This design was run with a modified .lib file in place of the original IHP SG13G2 PDK's. Gate delays, capacitances and power were changed (see the excerpt below), so these are not the results of the original IHP SG13G2. The PDK's .lef, .gds and wire RC files are unchanged.

===== src/rtl/stage2_fsm_stream_if.sv =====
`default_nettype none
// =============================================================================
// stage2_fsm_stream_if : valid/ready stream bundle; tag = key (in) / state (out)
// Rev 1.0
// =============================================================================
interface stage2_fsm_stream_if #(
  parameter int DATA_W = 16
);
  logic              valid;
  logic              ready;
  logic [DATA_W-1:0] data;
  logic [1:0]        tag;

  modport master (output valid, output data, output tag, input ready);
  modport slave  (input valid, input data, input tag, output ready);
endinterface
`default_nettype wire


===== src/rtl/stage2_fsm_stream.sv =====
`default_nettype none
// =============================================================================
// stage2_fsm_stream : keyed 4-state transform with output reg + skid buffer.
// Optional trace: define STAGE2_FSM_STREAM_TRACE_EN.   Rev 1.0
// =============================================================================
module stage2_fsm_stream #(
  parameter int DATA_W    = 16,
  parameter int SEXT_W    = 4,
  parameter int ROUND_LEN = 8
) (
  input  wire logic              clk,
  input  wire logic              rst,
  stage2_fsm_stream_if.slave     in_if,
  stage2_fsm_stream_if.master    out_if
);

  localparam int                CNT_W    = $clog2(ROUND_LEN);
  localparam logic [CNT_W-1:0]  LAST_CNT = CNT_W'(ROUND_LEN - 1);
  localparam logic [DATA_W-1:0] MASK_10  = {(DATA_W/2){2'b10}};
  localparam logic [DATA_W-1:0] MASK_01  = {(DATA_W/2){2'b01}};

  typedef enum logic [1:0] {S0 = 2'd0, S1 = 2'd1, S2 = 2'd2, S3 = 2'd3} state_t;

  state_t            state;
  state_t            next_state;
  logic [CNT_W-1:0]  round_cnt;
  logic              in_ready_q;
  logic              out_valid_q;
  logic [DATA_W-1:0] out_data_q;
  logic [1:0]        out_state_q;
  logic              skid_valid;
  logic [DATA_W-1:0] skid_data;
  logic [1:0]        skid_state;

  logic              accept;
  logic              transfer;
  logic              load_skid;
  logic              skid_next;
  logic [DATA_W-1:0] xform;

  assign accept   = in_if.valid && in_ready_q;
  assign transfer = out_valid_q && out_if.ready;

  // A new beat lands in the skid whenever the output register stays occupied.
  assign load_skid = transfer ? skid_valid : out_valid_q;
  assign skid_next = (accept && load_skid) || (skid_valid && !transfer);

  always_comb begin
    xform = '0;
    case (state)
      S0:      xform = {{(DATA_W-1){1'b0}}, ^in_if.data};
      S1:      xform = in_if.data & MASK_10;
      S2:      xform = in_if.data | MASK_01;
      default: xform = {{SEXT_W{in_if.data[DATA_W-1]}}, in_if.data[DATA_W-SEXT_W-1:0]};
    endcase
  end

  always_comb begin
    next_state = S0;
    if (round_cnt != LAST_CNT) begin
      case (state)
        S0:      next_state = state_t'(in_if.tag ^ 2'd1);
        S1:      next_state = state_t'(in_if.tag ^ 2'd2);
        S2:      next_state = state_t'(in_if.tag ^ 2'd3);
        default: next_state = state_t'(in_if.tag);
      endcase
    end
  end

  always_ff @(posedge clk) begin
    if (rst) begin
      state       <= S0;
      round_cnt   <= '0;
      in_ready_q  <= 1'b1;
      out_valid_q <= 1'b0;
      out_data_q  <= '0;
      out_state_q <= 2'd0;
      skid_valid  <= 1'b0;
      skid_data   <= '0;
      skid_state  <= 2'd0;
    end else begin
      if (accept) begin
        state     <= next_state;
        round_cnt <= (round_cnt == LAST_CNT) ? '0 : round_cnt + 1'b1;
      end
      if (accept && load_skid) begin
        skid_data  <= xform;
        skid_state <= state;
      end
      skid_valid <= skid_next;
      in_ready_q <= !skid_next;

      if (transfer && skid_valid) begin
        out_data_q  <= skid_data;
        out_state_q <= skid_state;
        out_valid_q <= 1'b1;
      end else if (accept && (transfer || !out_valid_q)) begin
        out_data_q  <= xform;
        out_state_q <= state;
        out_valid_q <= 1'b1;
      end else if (transfer) begin
        out_valid_q <= 1'b0;
      end
    end
  end

`ifdef STAGE2_FSM_STREAM_TRACE_EN
  always_ff @(posedge clk) begin
    if (!rst && accept)
      $display("%0t stage2 %0d->%0d data=%h round=%0d",
               $time, state, next_state, in_if.data, round_cnt);
  end
`endif

  assign in_if.ready  = in_ready_q;
  assign out_if.valid = out_valid_q;
  assign out_if.data  = out_data_q;
  assign out_if.tag   = out_state_q;

endmodule
`default_nettype wire

===== src/flat_wrapper.sv =====
// flat-port wrapper written by rule: the top's interface ports become plain ports
module stage2_fsm_stream_flat 
#(
  parameter int DATA_W    = 16,
  parameter int SEXT_W    = 4,
  parameter int ROUND_LEN = 8
)
  (clk, rst, in_if_valid, in_if_data, in_if_tag, in_if_ready, out_if_valid, out_if_data, out_if_tag, out_if_ready);
  stage2_fsm_stream_if #(.DATA_W(DATA_W)) in_if_i ();
  stage2_fsm_stream_if #(.DATA_W(DATA_W)) out_if_i ();
  input  wire logic clk;
  input  wire logic rst;
  input wire logic [$bits(in_if_i.valid)-1:0] in_if_valid;
  input wire logic [$bits(in_if_i.data)-1:0] in_if_data;
  input wire logic [$bits(in_if_i.tag)-1:0] in_if_tag;
  output wire logic [$bits(in_if_i.ready)-1:0] in_if_ready;
  output wire logic [$bits(out_if_i.valid)-1:0] out_if_valid;
  output wire logic [$bits(out_if_i.data)-1:0] out_if_data;
  output wire logic [$bits(out_if_i.tag)-1:0] out_if_tag;
  input wire logic [$bits(out_if_i.ready)-1:0] out_if_ready;
  assign in_if_i.valid = in_if_valid;
  assign in_if_i.data = in_if_data;
  assign in_if_i.tag = in_if_tag;
  assign in_if_ready = in_if_i.ready;
  assign out_if_valid = out_if_i.valid;
  assign out_if_data = out_if_i.data;
  assign out_if_tag = out_if_i.tag;
  assign out_if_i.ready = out_if_ready;
  stage2_fsm_stream #(.DATA_W(DATA_W), .SEXT_W(SEXT_W), .ROUND_LEN(ROUND_LEN)) u_core (.clk(clk), .rst(rst), .in_if(in_if_i), .out_if(out_if_i));
endmodule

===== config.mk =====
export PLATFORM = ihp-sg13g2
export DESIGN_NAME = stage2_fsm_stream_flat
export DESIGN_NICKNAME = d
export VERILOG_FILES = /design/src/rtl/stage2_fsm_stream_if.sv /design/src/rtl/stage2_fsm_stream.sv /design/src/flat_wrapper.sv
export SDC_FILE = /design/constraint.sdc
export NUM_CORES = 1
export LEC_CHECK = 0
export ABC_CLOCK_PERIOD_IN_PS = 2400
export BUFFER_PORTS_ARGS = -buffer_cell sg13g2_buf_4
export CORE_UTILIZATION = 40
export CTS_CLUSTER_SIZE = 4
export DETAILED_ROUTE_END_ITERATION = 8
export GPL_TIMING_DRIVEN = 0
export LIB_FILES = /design/modified/sg13g2_stdcell_typ_1p20V_25C.lib
export PLACE_DENSITY = 0.61
export SYNTH_ARGS = -nofsm -noshare
export SYNTH_HDL_FRONTEND = slang
export SYNTH_SLANG_ARGS = --single-unit

===== constraint.sdc =====
create_clock -name clk -period 2.4 [get_ports clk]
set_clock_uncertainty 0.1 [all_clocks]
set_input_delay 0.6 -clock clk [delete_from_list [all_inputs] [get_ports clk]]
set_output_delay 0.6 -clock clk [all_outputs]
set_load 0.01 [all_outputs]

===== ihp-sg13g2_excerpts/config.mk =====
# Some lines of ihp-sg13g2/config.mk
# A value set with ?= is a default, which the design's own settings replace.
export DONT_USE_CELLS += \
sg13g2_lgcp_1 \
sg13g2_sighold \
sg13g2_slgcp_1 \
sg13g2_dfrbp_2
export IO_PLACER_V ?= Metal2
export IO_PLACER_H ?= Metal3
export MIN_ROUTING_LAYER    ?= Metal2
export MAX_ROUTING_LAYER    ?= Metal5

===== ihp-sg13g2_excerpts/tech.lef =====
# Some lines of ihp-sg13g2/lef/sg13g2_tech.lef
LAYER Metal1
  TYPE ROUTING ;
  DIRECTION HORIZONTAL ;
  PITCH 0.42 ;
  WIDTH 0.16 ;
END Metal1
LAYER Metal2
  TYPE ROUTING ;
  DIRECTION VERTICAL ;
  PITCH 0.48 ;
  WIDTH 0.20 ;
END Metal2
LAYER Metal3
  TYPE ROUTING ;
  DIRECTION HORIZONTAL ;
  PITCH 0.42 ;
  WIDTH 0.20 ;
END Metal3
LAYER Metal4
  TYPE ROUTING ;
  DIRECTION VERTICAL ;
  PITCH 0.48 ;
  WIDTH 0.20 ;
END Metal4
LAYER Metal5
  TYPE ROUTING ;
  DIRECTION HORIZONTAL ;
  PITCH 0.42 ;
  WIDTH 0.20 ;
END Metal5
# Some lines of ihp-sg13g2/lef/sg13g2_stdcell.lef
SITE CoreSite
  CLASS CORE ;
  SIZE 0.48 BY 3.78 ;
END CoreSite

===== ihp-sg13g2_excerpts/setRC.tcl =====
# Some lines of ihp-sg13g2/setRC.tcl
# Resistance in kohm and capacitance in pF, per um of wire. Final timing uses extracted values instead.
set_layer_rc -layer Metal2 -resistance 2.53519E-03 -capacitance 1.69121E-04
set_layer_rc -layer Metal3 -resistance 1.54329E-03 -capacitance 1.82832E-04
set_layer_rc -layer Metal4 -resistance 6.31424E-04 -capacitance 1.66454E-04
set_layer_rc -layer Metal5 -resistance 6.84051E-04 -capacitance 8.57431E-05
set_wire_rc -signal -resistance 2.07259E-03 -capacitance 1.73072E-04
set_wire_rc -clock -resistance 2.48603E-03 -capacitance 1.44812E-04

===== ihp-sg13g2_excerpts/modified/cells.lib =====
/* Modified .lib (not the original IHP SG13G2 values) */
/* An excerpt, not the whole library; the values are the modified ones that the flow read. Cells:
   for some kinds of gate, the type with the most instances after synthesis (run 1). Some cells of
   the worst setup path after layout (run 1) are included. Some of that path's arcs have their delay
   table, with only the index points near the path's slews and loads. Where several tables fit an
   arc's edges, the slowest sets its delay; tables that set no delay on this path are left out.
   Further tables are examples, with their first few index points only. Everything else is left out.
   */
/* /design/modified/sg13g2_stdcell_typ_1p20V_25C.lib (modified) */
library (sg13g2_stdcell_typ_1p20V_25C) {
  delay_model : table_lookup;
  capacitive_load_unit (1,pf);
  leakage_power_unit : "1pW";
  time_unit : "1ns";
  voltage_unit : "1V";
  nom_voltage : 1.2;
  power_lut_template (POWER_7x7ds1) {
    variable_1 : input_transition_time;
    variable_2 : total_output_net_capacitance;
  }
  lu_table_template (TIMING_DELAY_7x7ds1) {
    variable_1 : input_net_transition;
    variable_2 : total_output_net_capacitance;
  }
  power_lut_template (passive_POWER_7x1ds1) {
    variable_1 : input_transition_time;
  }
  cell (sg13g2_a21oi_1) {
    area : 9.072;
    cell_leakage_power : 157.978;
    pin (Y) {
      direction : "output";
      function : "!((A1*A2)+B1)";
      max_capacitance : 0.3;
      timing () {
        related_pin : "B1";
        timing_sense : negative_unate;
        timing_type : combinational;
        when : "(A1 * !A2)";
        cell_fall (TIMING_DELAY_7x7ds1) {
          index_1 ("0.0966, 0.174");
          index_2 ("0.001, 0.0234");
          values ( \
            "0.0788468, 0.215736", \
            "0.0995999, 0.277484" \
          );
        }
      }
      internal_power () {
        related_pin : "B1";
        rise_power (POWER_7x7ds1) {
          index_1 ("0.0186, 0.0966, 0.174");
          index_2 ("0.001, 0.0234");
          values ( \
            "0.00213864, 0.00256534", \
            "0.00208195, 0.00232801", \
            "0.00222881, 0.00225501" \
          );
        }
      }
    }
    pin (A1) {
      direction : "input";
      capacitance : 0.00325503;
    }
    pin (A2) {
      direction : "input";
      capacitance : 0.00329345;
    }
    pin (B1) {
      direction : "input";
      capacitance : 0.00310855;
    }
  }
  cell (sg13g2_and2_1) {
    area : 9.072;
    cell_leakage_power : 199.535;
    pin (X) {
      direction : "output";
      function : "(A*B)";
      max_capacitance : 0.3;
      timing () {
        related_pin : "B";
        timing_sense : positive_unate;
        timing_type : combinational;
        cell_rise (TIMING_DELAY_7x7ds1) {
          index_1 ("0.0966, 0.174");
          index_2 ("0.001, 0.0234");
          values ( \
            "0.173029, 0.291404", \
            "0.208862, 0.329273" \
          );
        }
      }
    }
    pin (A) {
      direction : "input";
      capacitance : 0.00241543;
    }
    pin (B) {
      direction : "input";
      capacitance : 0.00240931;
    }
  }
  cell (sg13g2_buf_1) {
    area : 7.2576;
    cell_leakage_power : 142.309;
    pin (X) {
      direction : "output";
      function : "A";
      max_capacitance : 0.3;
    }
    pin (A) {
      direction : "input";
      capacitance : 0.00294241;
    }
  }
  cell (sg13g2_buf_2) {
    area : 9.072;
    pin (X) {
      direction : "output";
      function : "A";
      max_capacitance : 0.6;
      timing () {
        related_pin : "A";
        timing_sense : positive_unate;
        timing_type : combinational;
        cell_rise (TIMING_DELAY_7x7ds1) {
          index_1 ("0.0186, 0.0966, 0.174");
          index_2 ("0.001, 0.0468");
          values ( \
            "0.0964375, 0.217067", \
            "0.160834, 0.283324", \
            "0.202501, 0.327538" \
          );
        }
      }
    }
    pin (A) {
      direction : "input";
      capacitance : 0.00340504;
    }
  }
  cell (sg13g2_buf_4) {
    area : 14.5152;
    pin (X) {
      direction : "output";
      function : "A";
      max_capacitance : 1.2;
      timing () {
        related_pin : "A";
        timing_sense : positive_unate;
        timing_type : combinational;
        cell_fall (TIMING_DELAY_7x7ds1) {
          index_1 ("0.0966, 0.174, 0.3294");
          index_2 ("0.001, 0.0936");
          values ( \
            "0.171734, 0.283895", \
            "0.214183, 0.329932", \
            "0.274588, 0.398668" \
          );
        }
      }
    }
    pin (A) {
      direction : "input";
      capacitance : 0.00481279;
    }
  }
  cell (sg13g2_dfrbpq_1) {
    area : 48.9888;
    cell_leakage_power : 530.937;
    pin (Q) {
      direction : "output";
      function : "IQ";
      max_capacitance : 0.3;
      timing () {
        related_pin : "CLK";
        timing_sense : non_unate;
        timing_type : rising_edge;
        cell_rise (TIMING_DELAY_7x7ds1) {
          index_1 ("0.0186, 0.0966");
          index_2 ("0.001, 0.0234");
          values ( \
            "0.187574, 0.265867", \
            "0.23266, 0.311642" \
          );
        }
      }
    }
    pin (CLK) {
      direction : "input";
      capacitance : 0.00274198;
      internal_power () {
        rise_power (passive_POWER_7x1ds1) {
          index_1 ("0.0186, 0.0966");
          values ( \
            "0.013919, 0.0134322" \
          );
        }
      }
    }
    pin (D) {
      direction : "input";
      capacitance : 0.00140542;
    }
    pin (RESET_B) {
      direction : "input";
      capacitance : 0.00503579;
    }
    ff (IQ,IQN) {
      clear : "RESET_B'";
      clocked_on : "CLK";
      next_state : "D";
    }
  }
  cell (sg13g2_inv_1) {
    area : 5.4432;
    cell_leakage_power : 48.5125;
    pin (Y) {
      direction : "output";
      function : "!(A)";
      max_capacitance : 0.3;
      timing () {
        related_pin : "A";
        timing_sense : negative_unate;
        timing_type : combinational;
        cell_rise (TIMING_DELAY_7x7ds1) {
          index_1 ("0.0186, 0.0966, 0.174");
          index_2 ("0.001, 0.0234, 0.039");
          values ( \
            "0.03496, 0.144325, 0.217833", \
            "0.0677168, 0.216544, 0.292981", \
            "0.0840808, 0.273751, 0.359103" \
          );
        }
      }
    }
    pin (A) {
      direction : "input";
      capacitance : 0.00372769;
    }
  }
  cell (sg13g2_mux2_2) {
    area : 19.9584;
    cell_leakage_power : 340.221;
    pin (X) {
      direction : "output";
      function : "(!S*A0)+(S*A1)";
      max_capacitance : 0.6;
      timing () {
        related_pin : "A0";
        timing_sense : positive_unate;
        timing_type : combinational;
        cell_rise (TIMING_DELAY_7x7ds1) {
          index_1 ("0.0186, 0.0966, 0.174");
          index_2 ("0.001, 0.0468, 0.078");
          values ( \
            "0.105313, 0.196282, 0.24801", \
            "0.149396, 0.240888, 0.29253", \
            "0.181421, 0.274834, 0.32646" \
          );
        }
      }
    }
    pin (A0) {
      direction : "input";
      capacitance : 0.00235627;
    }
    pin (A1) {
      direction : "input";
      capacitance : 0.00244398;
    }
    pin (S) {
      direction : "input";
      capacitance : 0.00428585;
    }
  }
  cell (sg13g2_nand2_1) {
    area : 7.2576;
    cell_leakage_power : 57.6844;
    pin (Y) {
      direction : "output";
      function : "!(A*B)";
      max_capacitance : 0.3;
    }
    pin (A) {
      direction : "input";
      capacitance : 0.00265506;
    }
    pin (B) {
      direction : "input";
      capacitance : 0.00273987;
    }
  }
  cell (sg13g2_nand3_1) {
    area : 9.072;
    pin (Y) {
      direction : "output";
      function : "!(A*B*C)";
      max_capacitance : 0.3;
      timing () {
        related_pin : "B";
        timing_sense : negative_unate;
        timing_type : combinational;
        cell_fall (TIMING_DELAY_7x7ds1) {
          index_1 ("0.0966, 0.174");
          index_2 ("0.001, 0.0234");
          values ( \
            "0.0975401, 0.27437", \
            "0.118617, 0.313172" \
          );
        }
      }
    }
    pin (A) {
      direction : "input";
      capacitance : 0.00264939;
    }
    pin (B) {
      direction : "input";
      capacitance : 0.00276873;
    }
    pin (C) {
      direction : "input";
      capacitance : 0.00274084;
    }
  }
  cell (sg13g2_nor2_1) {
    area : 7.2576;
    cell_leakage_power : 111.117;
    pin (Y) {
      direction : "output";
      function : "!(A+B)";
      max_capacitance : 0.3;
    }
    pin (A) {
      direction : "input";
      capacitance : 0.00285824;
    }
    pin (B) {
      direction : "input";
      capacitance : 0.00274392;
    }
  }
  cell (sg13g2_nor2_2) {
    area : 10.8864;
    pin (Y) {
      direction : "output";
      function : "!(A+B)";
      max_capacitance : 0.3;
      timing () {
        related_pin : "A";
        timing_sense : negative_unate;
        timing_type : combinational;
        cell_rise (TIMING_DELAY_7x7ds1) {
          index_1 ("0.0966, 0.174");
          index_2 ("0.001, 0.0234");
          values ( \
            "0.0966013, 0.210823", \
            "0.114869, 0.247524" \
          );
        }
      }
    }
    pin (A) {
      direction : "input";
      capacitance : 0.00545512;
    }
    pin (B) {
      direction : "input";
      capacitance : 0.00526806;
    }
  }
  cell (sg13g2_o21ai_1) {
    area : 9.072;
    cell_leakage_power : 105.111;
    pin (Y) {
      direction : "output";
      function : "!((A1+A2)*B1)";
      max_capacitance : 0.3;
      timing () {
        related_pin : "A1";
        timing_sense : negative_unate;
        timing_type : combinational;
        cell_rise (TIMING_DELAY_7x7ds1) {
          index_1 ("0.0186, 0.0966, 0.174");
          index_2 ("0.001, 0.0234, 0.039");
          values ( \
            "0.106946, 0.357803, 0.529574", \
            "0.152557, 0.409651, 0.581875", \
            "0.182214, 0.454024, 0.626878" \
          );
        }
      }
    }
    pin (A1) {
      direction : "input";
      capacitance : 0.00337155;
    }
    pin (A2) {
      direction : "input";
      capacitance : 0.0033406;
    }
    pin (B1) {
      direction : "input";
      capacitance : 0.00320963;
    }
  }
  cell (sg13g2_or2_1) {
    area : 9.072;
    cell_leakage_power : 137.874;
    pin (X) {
      direction : "output";
      function : "(A+B)";
      max_capacitance : 0.3;
      timing () {
        related_pin : "A";
        timing_sense : positive_unate;
        timing_type : combinational;
        cell_rise (TIMING_DELAY_7x7ds1) {
          index_1 ("0.0186, 0.0966, 0.174");
          index_2 ("0.001, 0.0234");
          values ( \
            "0.0614397, 0.133352", \
            "0.101948, 0.174431", \
            "0.128072, 0.201502" \
          );
        }
      }
    }
    pin (A) {
      direction : "input";
      capacitance : 0.00264156;
    }
    pin (B) {
      direction : "input";
      capacitance : 0.00245792;
    }
  }
  cell (sg13g2_tiehi) {
    area : 7.2576;
    cell_leakage_power : 68.518;
    pin (L_HI) {
      direction : "output";
      function : "1";
    }
  }
  cell (sg13g2_xnor2_1) {
    area : 14.5152;
    cell_leakage_power : 216.191;
    pin (Y) {
      direction : "output";
      function : "!(A^B)";
      max_capacitance : 0.3;
      timing () {
        related_pin : "A";
        timing_sense : non_unate;
        timing_type : combinational;
        cell_rise (TIMING_DELAY_7x7ds1) {
          index_1 ("0.0186, 0.0966, 0.174");
          index_2 ("0.001, 0.0234");
          values ( \
            "0.0924734, 0.316906", \
            "0.139294, 0.371591", \
            "0.16838, 0.418824" \
          );
        }
      }
      internal_power () {
        related_pin : "B";
        rise_power (POWER_7x7ds1) {
          index_1 ("0.0186, 0.0966");
          index_2 ("0.001, 0.0234");
          values ( \
            "0.00723874, 0.00720866", \
            "0.0069319, 0.00707536" \
          );
        }
      }
    }
    pin (A) {
      direction : "input";
      capacitance : 0.0069148;
    }
    pin (B) {
      direction : "input";
      capacitance : 0.00625862;
    }
  }
}

(results with the modified .lib)
Use of the excerpt's cells after synthesis (run 1)
{"cell": "dfrbpq_1", "n": 42, "area_um2": 2057.5}
{"cell": "a21oi_1", "n": 30, "area_um2": 272.2}
{"cell": "nand2_1", "n": 21, "area_um2": 152.4}
{"cell": "nand3_1", "n": 17, "area_um2": 154.2}
{"cell": "xnor2_1", "n": 16, "area_um2": 232.2}
{"cell": "o21ai_1", "n": 16, "area_um2": 145.2}
{"cell": "nor2_1", "n": 16, "area_um2": 116.1}
{"cell": "inv_1", "n": 10, "area_um2": 54.4}
{"cell": "buf_1", "n": 9, "area_um2": 65.3}
{"cell": "and2_1", "n": 5, "area_um2": 45.4}
{"cell": "nor2_2", "n": 4, "area_um2": 43.5}
{"cell": "buf_2", "n": 3, "area_um2": 27.2}
{"cell": "buf_4", "n": 2, "area_um2": 29.0}
{"cell": "mux2_2", "n": 1, "area_um2": 20.0}
{"cell": "or2_1", "n": 1, "area_um2": 9.1}
{"cell": "tiehi", "n": 1, "area_um2": 7.3}
{"cell": "types not in the excerpt (12)", "n": 40, "area_um2": 474.9}
{"cell": "total", "n": 234, "area_um2": 3905.9}

Slew, load and delay along the final worst setup path (run 1)
Extracted parasitics: loads include the wires, and delays are computed at the effective capacitance, not at the whole load.
{"block": "layout_path_start", "kind": "reg-to-reg", "launch_clk_at_ns": 0.4547}
{"cell": "dfrbpq_1", "pins": "CLK to Q", "edge_in_out": "rise to rise", "input_wire_delay_ns": 0.0000, "input_transition_ns": 0.0800, "fanout": 4, "load_pF": 0.0180, "arc_delay_ns": 0.2827, "t_out_ns": 0.7373}
{"cell": "and2_1", "pins": "B to X", "edge_in_out": "rise to rise", "input_wire_delay_ns": 0.0000, "input_transition_ns": 0.0968, "fanout": 1, "load_pF": 0.0056, "arc_delay_ns": 0.1973, "t_out_ns": 0.9347}
{"cell": "buf_4", "pins": "A to X", "edge_in_out": "rise to rise", "input_wire_delay_ns": 0.0000, "input_transition_ns": 0.0624, "fanout": 3, "load_pF": 0.0165, "arc_delay_ns": 0.1841, "t_out_ns": 1.1188}
{"cell": "buf_2", "pins": "A to X", "edge_in_out": "rise to rise", "input_wire_delay_ns": 0.0001, "input_transition_ns": 0.0597, "fanout": 8, "load_pF": 0.0351, "arc_delay_ns": 0.2207, "t_out_ns": 1.3396}
{"cell": "nand3_1", "pins": "B to Y", "edge_in_out": "rise to fall", "input_wire_delay_ns": 0.0002, "input_transition_ns": 0.1391, "fanout": 3, "load_pF": 0.0193, "arc_delay_ns": 0.2613, "t_out_ns": 1.6011}
{"cell": "buf_4", "pins": "A to X", "edge_in_out": "fall to fall", "input_wire_delay_ns": 0.0005, "input_transition_ns": 0.2337, "fanout": 2, "load_pF": 0.0082, "arc_delay_ns": 0.2466, "t_out_ns": 1.8482}
{"cell": "buf_2", "pins": "A to X", "edge_in_out": "fall to fall", "input_wire_delay_ns": 0.0000, "input_transition_ns": 0.0534, "fanout": 8, "load_pF": 0.0447, "arc_delay_ns": 0.2344, "t_out_ns": 2.0826}
{"cell": "nor2_2", "pins": "A to Y", "edge_in_out": "fall to rise", "input_wire_delay_ns": 0.0005, "input_transition_ns": 0.1391, "fanout": 1, "load_pF": 0.0037, "arc_delay_ns": 0.1216, "t_out_ns": 2.2048}
{"cell": "a21oi_1", "pins": "B1 to Y", "edge_in_out": "rise to fall", "input_wire_delay_ns": 0.0000, "input_transition_ns": 0.1004, "fanout": 1, "load_pF": 0.0031, "arc_delay_ns": 0.0926, "t_out_ns": 2.2974}
{"cell": "nor2_1", "pins": "B to Y", "edge_in_out": "fall to rise", "input_wire_delay_ns": 0.0000, "input_transition_ns": 0.1017, "fanout": 1, "load_pF": 0.0028, "arc_delay_ns": 0.1094, "t_out_ns": 2.4068}
{"block": "layout_path_end", "arrival_ns": 2.4068, "required_ns": 2.5952, "slack_ns": 0.1884}

(results with the modified .lib)
==> results of run 1 <==
-- per-layer routing --
layer	share of wire	vias to the layer above	global-route usage	wire [µm]
Metal4	0.031	0	0.00158	257
Metal1	-	1023	-	-
Metal3	0.47	36	0.116	3900
Metal5	0	-	0	0
Metal2	0.50	815	0.165	4210
-- synthesized netlist by cell type (all sizes together) --
library cell and number:
a21o 1, a21oi 31, a221oi 5, a22oi 12, and2 5, and3 3
buf 15, dfrbpq 42, inv 10, mux2 1, nand2 21, nand2b 6
nand3 17, nand4 1, nor2 20, nor2b 2, nor3 3, o21ai 16
or2 1, tiehi 1, xnor2 16, xor2 5
-- flip-flops by register name, indices dropped and copies added (netlist names) --
name,cells
u_core.skid_state,2
u_core.skid_valid,1
u_core.out_if.tag,2
u_core.out_if.data,15
u_core.in_if.ready,1
u_core.skid_data,15
u_core.out_if.valid,1
u_core.state,2
u_core.round_cnt,3
-- worst max path at each step --
stage	startpoint	endpoint	slack [ns]	cells after the start
2_1_floorplan	in_if_valid	u_core.skid_data[3]	0.44	6
3_3_place_gp	out_if_ready	u_core.out_if.data[14]	0.01	6
3_5_place_dp	in_if_valid	u_core.skid_data[3]	-0.53	9
4_1_cts	u_core.out_if.valid	u_core.out_if.data[13]	0.08	6
5_1_grt	u_core.in_if.ready	u_core.skid_data[2]	-0.03	9
6_report	u_core.in_if.ready	u_core.skid_data[6]	0.19	9
-- layout make-up --
class / instances / area (µm²) / area share
Tie cell: 42 / 305 / 0.0593
Timing Repair Buffer: 62 / 766 / 0.149
Inverter: 10 / 54.4 / 0.0106
Sequential cell: 42 / 2060 / 0.400
Buffer: 15 / 145 / 0.0282
Multi-Input combinational cell: 166 / 1640 / 0.319
Clock buffer: 15 / 174 / 0.0339
-- stage by stage --
step | util | total power [W] | worst slack, ns
floorplan | - | 0.00141 | 0.444
global placement | 0.516 | 0.00150 | 0.0146
global route | 0.553 | 0.00187 | -0.0266
finish | 0.553 | 0.00180 | 0.188
CTS | 0.548 | 0.00182 | 0.0796
detailed placement | 0.528 | 0.00151 | -0.527
-- worst register-to-register path: stages, from the launching register on --
cell and delay (ns):
dfrbpq_1 0.28, and2_1 0.20, buf_4 0.18, buf_2 0.22, nand3_1 0.26, buf_4 0.25
buf_2 0.23, nor2_2 0.12, a21oi_1 0.09, nor2_1 0.11
-- repair_timing --
action / in CTS / in global routing
pin swaps: 1 / 3
gates resized for setup: 5 / 3
setup buffers: 1 / 5
hold buffers: 0 / 0
gates cloned: 0 / 0
endpoints found under the setup margin: 21 / 21
-- report_power, final --
part	total (W)	internal (W)	switching, W
Sequential	0.00126	0.00124	0.0000174
Combinational	0.000227	0.000100	0.000126
Clock	0.000320	0.000151	0.000168
Total	0.00180	0.00149	0.000312
-- kinds of logic after synthesis --
| family | Yosys count | share of synthesized area |
|---|---|---|
| XOR/XNOR | 21 | 0.0780 |
| multiplexers | 1 | 0.00511 |
| AO/OA/AOI/OAI | 65 | 0.166 |
| flip-flops | 42 | 0.527 |
| other | 1 | 0.00186 |
| buffers and inverters | 25 | 0.0511 |
| AND/OR/NAND/NOR | 79 | 0.171 |
==> out/metrics.cfg, run 1 <==
[placed_design]
dp.cells=331
placed_area_um2=4910
dp_hpwl_mm=6.52
io_buffers=41
place.gp.congestion=0.490

[synthesis]
netlist_area_um2=3910
synth-seq-cells=42
synthTopCellsByArea=dfrbpq_1 53%, a21oi_1 7.0%, xnor2_1 5.9%
ys_seq_area_frac=0.527
syn_avg_cell_area_um2=16.7
synth.distinct_cells=28
yosysWarnings=1
yosys.area.top_type=dfrbpq_1
postSynthCellCount=234
synth_top_area_share=0.527

[critical_path]
crit_type=flip-flop to flip-flop
path_delay_family=buffers and inverters
worst-r2r-setup-slack_ns=0.19
crit_path_max_incr_delay_ns=0.28
cp.arrival_ns=2.41
crit_required_ns=2.60
rr_startpoint=u_core.in_if.ready
crit_path_end_kind=flip-flop
cp_slowest_cell=dfrbpq_1
path_cells=and2_1 -> buf_4 -> buf_2 -> nand3_1 -> buf_4 -> buf_2 -> nor2_2 -> a21oi_1 -> nor2_1
crit_fanout=8
rr_worst_depth=9
startpoint_type=flip-flop
regToRegEndpoint=u_core.skid_data[6]
worst-path-buf-inv=4

[run]
cap_viol_max_count=0

[final_layout]
final_cell_mix=53 x buf_4, 42 x dfrbpq_1, 42 x tiehi, 30 x a21oi_1, 29 x buf_1
instances_no_fill=352
drive_gt1_frac=0.199
diodes=0
fin_nets=370
fill_cells=549
final_common_cell=buf_4
syn2layout_area_growth_pct=31.7
fin_area_um2=5140

[floorplanning]
design.core.area_um2=9300
start_util=0.420
die_y_um=134
die_w_um=134
die_area_um2=17900
ios=42
rows=25
taps=0

[timing]
finalMaxSlewViolations=0
min_period_ns=2.21
finalSetupTns_ns=0
fin_crit_sh=0.922
hold_viol=0
fmax_mhz=452
drv_fanout=0
slew_headroom=0.830
tightest_slew_ns=0.425
final-setup-viol-count=0
fin_hold_ws_ns=0.305

[grt]
grt_pass1_wl_mm=13.2
grtUsageTotal=0.0692
grt_pass1_vias=2008
antenna_found_initial=0
grt_overflow=0
grt_max_degree=9

[clocking]
cts.sinks=42
cts_buffers=9
path_clk_slew_ns=0.08
root_buffer=buf_4
cts_max_level=3
clk_path_buf_depth=2
cts_tree=done
clock_latency_ns=0.45

[route]
vias=1874
wl_per_cell_um=23.8
drtIter0Drc=115
viasPerCell=5.32
final_antenna_net_count=0
wirelength_mm=8.37
firstDrtPassIters=4
drc_errors=0

[min_path]
min_path_cells=2
hold_start=u_core.skid_state[0]
min_to=u_core.out_if.tag[0]
hold_path_class=flip-flop to flip-flop

[power_and_ir_drop]
leakage_nw=331
max-vdd-ir-drop_v=0.00511
power_density_nw_per_um2=351

[outcome]
outcome=finished clean

Note: power is estimated with default switching activity, not from simulation.
==> inputs of run 2 (changes only) <==
- ABC_AREA: not set -> 1
- PLACE_DENSITY: 0.61 -> 0.6
(results with the modified .lib)
==> out/metrics.cfg, run 2 <==
[grt]
grt_max_degree=9
grt_pass1_wl_mm=15.9
grt-busiest-layer=Metal2
use_metal4=0
grt_pass1_vias=2549
antenna_found_initial=0
globalRoutemetal3Util=0.118
grt_overflow=0
grtUsageTotal=0.0709
grt.metal2_usage=0.172

[timing]
fmax_mhz=462
fin_hold_ws_ns=0.286
fin_ws_ns=0.235
drv_fanout=0
slew_headroom=0.854
hold_viol=0
final-setup-viol-count=0
tightest_slew_ns=0.367
min_period_ns=2.16
rsz0062_at_grt=false
finalMaxSlewViolations=0
fin_crit_sh=0.902

[power_and_ir_drop]
power_density_nw_per_um2=330
leakage_nw=417
max-vdd-ir-drop_v=0.00443

[outcome]
outcome=finished clean

[final_layout]
drive_gt1_frac=0.153
diodes=0
seqCellArea_um2=2060
fin_area_um2=5820
syn2layout_area_growth_pct=26.0
fill_cells=719
multi_input_area_um2=2080
final_cell_mix=116 x nand2_1, 54 x buf_4, 52 x inv_1
utilization=0.514
fin_nets=496
final_common_cell=nand2_1

[clocking]
cts_tree=done
root_buffer=buf_4
path_clk_slew_ns=0.09
cts.sinks=42
clock_latency_ns=0.47
postCtsHoldBufs=0
cts_buffers=9
clk_path_buf_depth=2
cts_max_level=3

[floorplanning]
design.core.area_um2=11300
start_util=0.408
die_y_um=143
taps=0
die_area_um2=20300
ios=42
rows=28
die_w_um=143

[synthesis]
syn_avg_cell_area_um2=12.7
postSynthCellCount=364
netlist_area_um2=4620
yosysMostFrequentCell=nand2_1
yosys.area.top_type=dfrbpq_1
synth_top_area_share=0.445
ys_top_cells_by_count=116 x nand2_1, 52 x inv_1, 42 x dfrbpq_1, 42 x o21ai_1, 29 x a21oi_1
synth-seq-cells=42
synth-main-ff-cell=dfrbpq_1
synthTopCellsByArea=dfrbpq_1 45%, nand2_1 18%, o21ai_1 8.2%
yosysWarnings=1
synth.distinct_cells=24
ys_seq_area_frac=0.445

[route]
drtIter0Drc=164
viasPerCell=5.07
drc_errors=0
firstDrtPassIters=4
wl_per_cell_um=20.2
wirelength_mm=9.67
vias=2424
final_antenna_net_count=0

[placed_design]
placed_area_um2=5620
io_buffers=41
pre_cts_slack_ns=-0.466
place.gp.congestion=0.475
dp_hpwl_mm=7.81

[min_path]
hold_start=rst
hold_path_class=input port to flip-flop

[critical_path]
startpoint_type=flip-flop
rr_startpoint=u_core.out_if.valid
cp.arrival_ns=2.35
crit_path_end_kind=flip-flop
crit_required_ns=2.59
startpoint=u_core.out_if.valid
crit_fanout=8
crit_type=flip-flop to flip-flop

[run]
cap_viol_max_count=0

## run 2: cell types whose count changed in the layout (fill, tap and decap cells not counted), moves of 5 or more
cell,before,now
inv_1,10,52
a22oi_1,12,0
and2_1,5,0
xnor2_1,16,1
nand2b_1,6,12
o21ai_1,16,42
nand2_1,21,116
xor2_1,5,0
buf_1,29,24
## run 2: critical path: stages (launching register included)
cell,delay (ns)
dfrbpq_1,0.28
nand2_2,0.10
nor2_2,0.26
inv_2,0.13
nand2_1,0.08
nand2_2,0.12
inv_4,0.13
buf_4,0.22
buf_1,0.33
a21oi_1,0.24
## run 2: power by group
| group | internal, W | switching (W) |
|---|---|---|
| Combinational | 0.000122 | 0.000173 |
| Clock | 0.000151 | 0.000172 |
| Sequential | 0.00128 | 0.0000244 |
## run 2: layout make-up
type	instances	share of cell area
Timing Repair Buffer	58	0.125
Multi-Input combinational cell	251	0.356
Inverter	57	0.0561
Clock buffer	15	0.0299
Sequential cell	42	0.353
Tie cell	42	0.0523
Buffer	13	0.0274
## run 2: routing by layer
layer | routed length [µm] | share of wire
Metal2 | 5100 | 0.53
Metal3 | 4380 | 0.45
Metal4 | 165 | 0.017
Metal5 | 21 | 0.0022
## run 2: logic make-up after synthesis
| logic type | count (synthesis) | synth area share |
|---|---|---|
| XOR/XNOR | 1 | 0.00314 |
| AO/OA/AOI/OAI | 75 | 0.151 |
| buffers and inverters | 70 | 0.105 |
| flip-flops | 42 | 0.445 |
| AND/OR/NAND/NOR | 174 | 0.290 |
| multiplexers | 1 | 0.00392 |
| other | 1 | 0.00157 |
## run 2: timing repair
item | CTS | global route
endpoints found under the hold margin | 0 | 0
setup buffers | 2 | 0
pin swaps | 0 | 1
resized for setup | 0 | 5
setup endpoints to repair | 2 | 13
## run 2: metrics by stage
| step | TNS, ns | power, W | cells |
|---|---|---|---|
| 2_1_floorplan | 0 | 0.00150 | 405 |
| 3_3_place_gp | -0.143 | 0.00161 | 446 |
| 3_5_place_dp | -7.62 | 0.00163 | 461 |
| 4_1_cts | 0 | 0.00194 | 478 |
| 5_1_grt | 0 | 0.00201 | 478 |
| 6_report | 0 | 0.00192 | 478 |
## run 2: worst paths after layout
path,end,slack [ns],depth (start not counted)
worst max-delay path,u_core.skid_data[6],0.24,9
worst min-delay path,u_core.out_if.valid,0.29,2
worst max register to register,u_core.skid_data[6],0.24,9
worst min register to register,u_core.skid_data[15],0.34,2
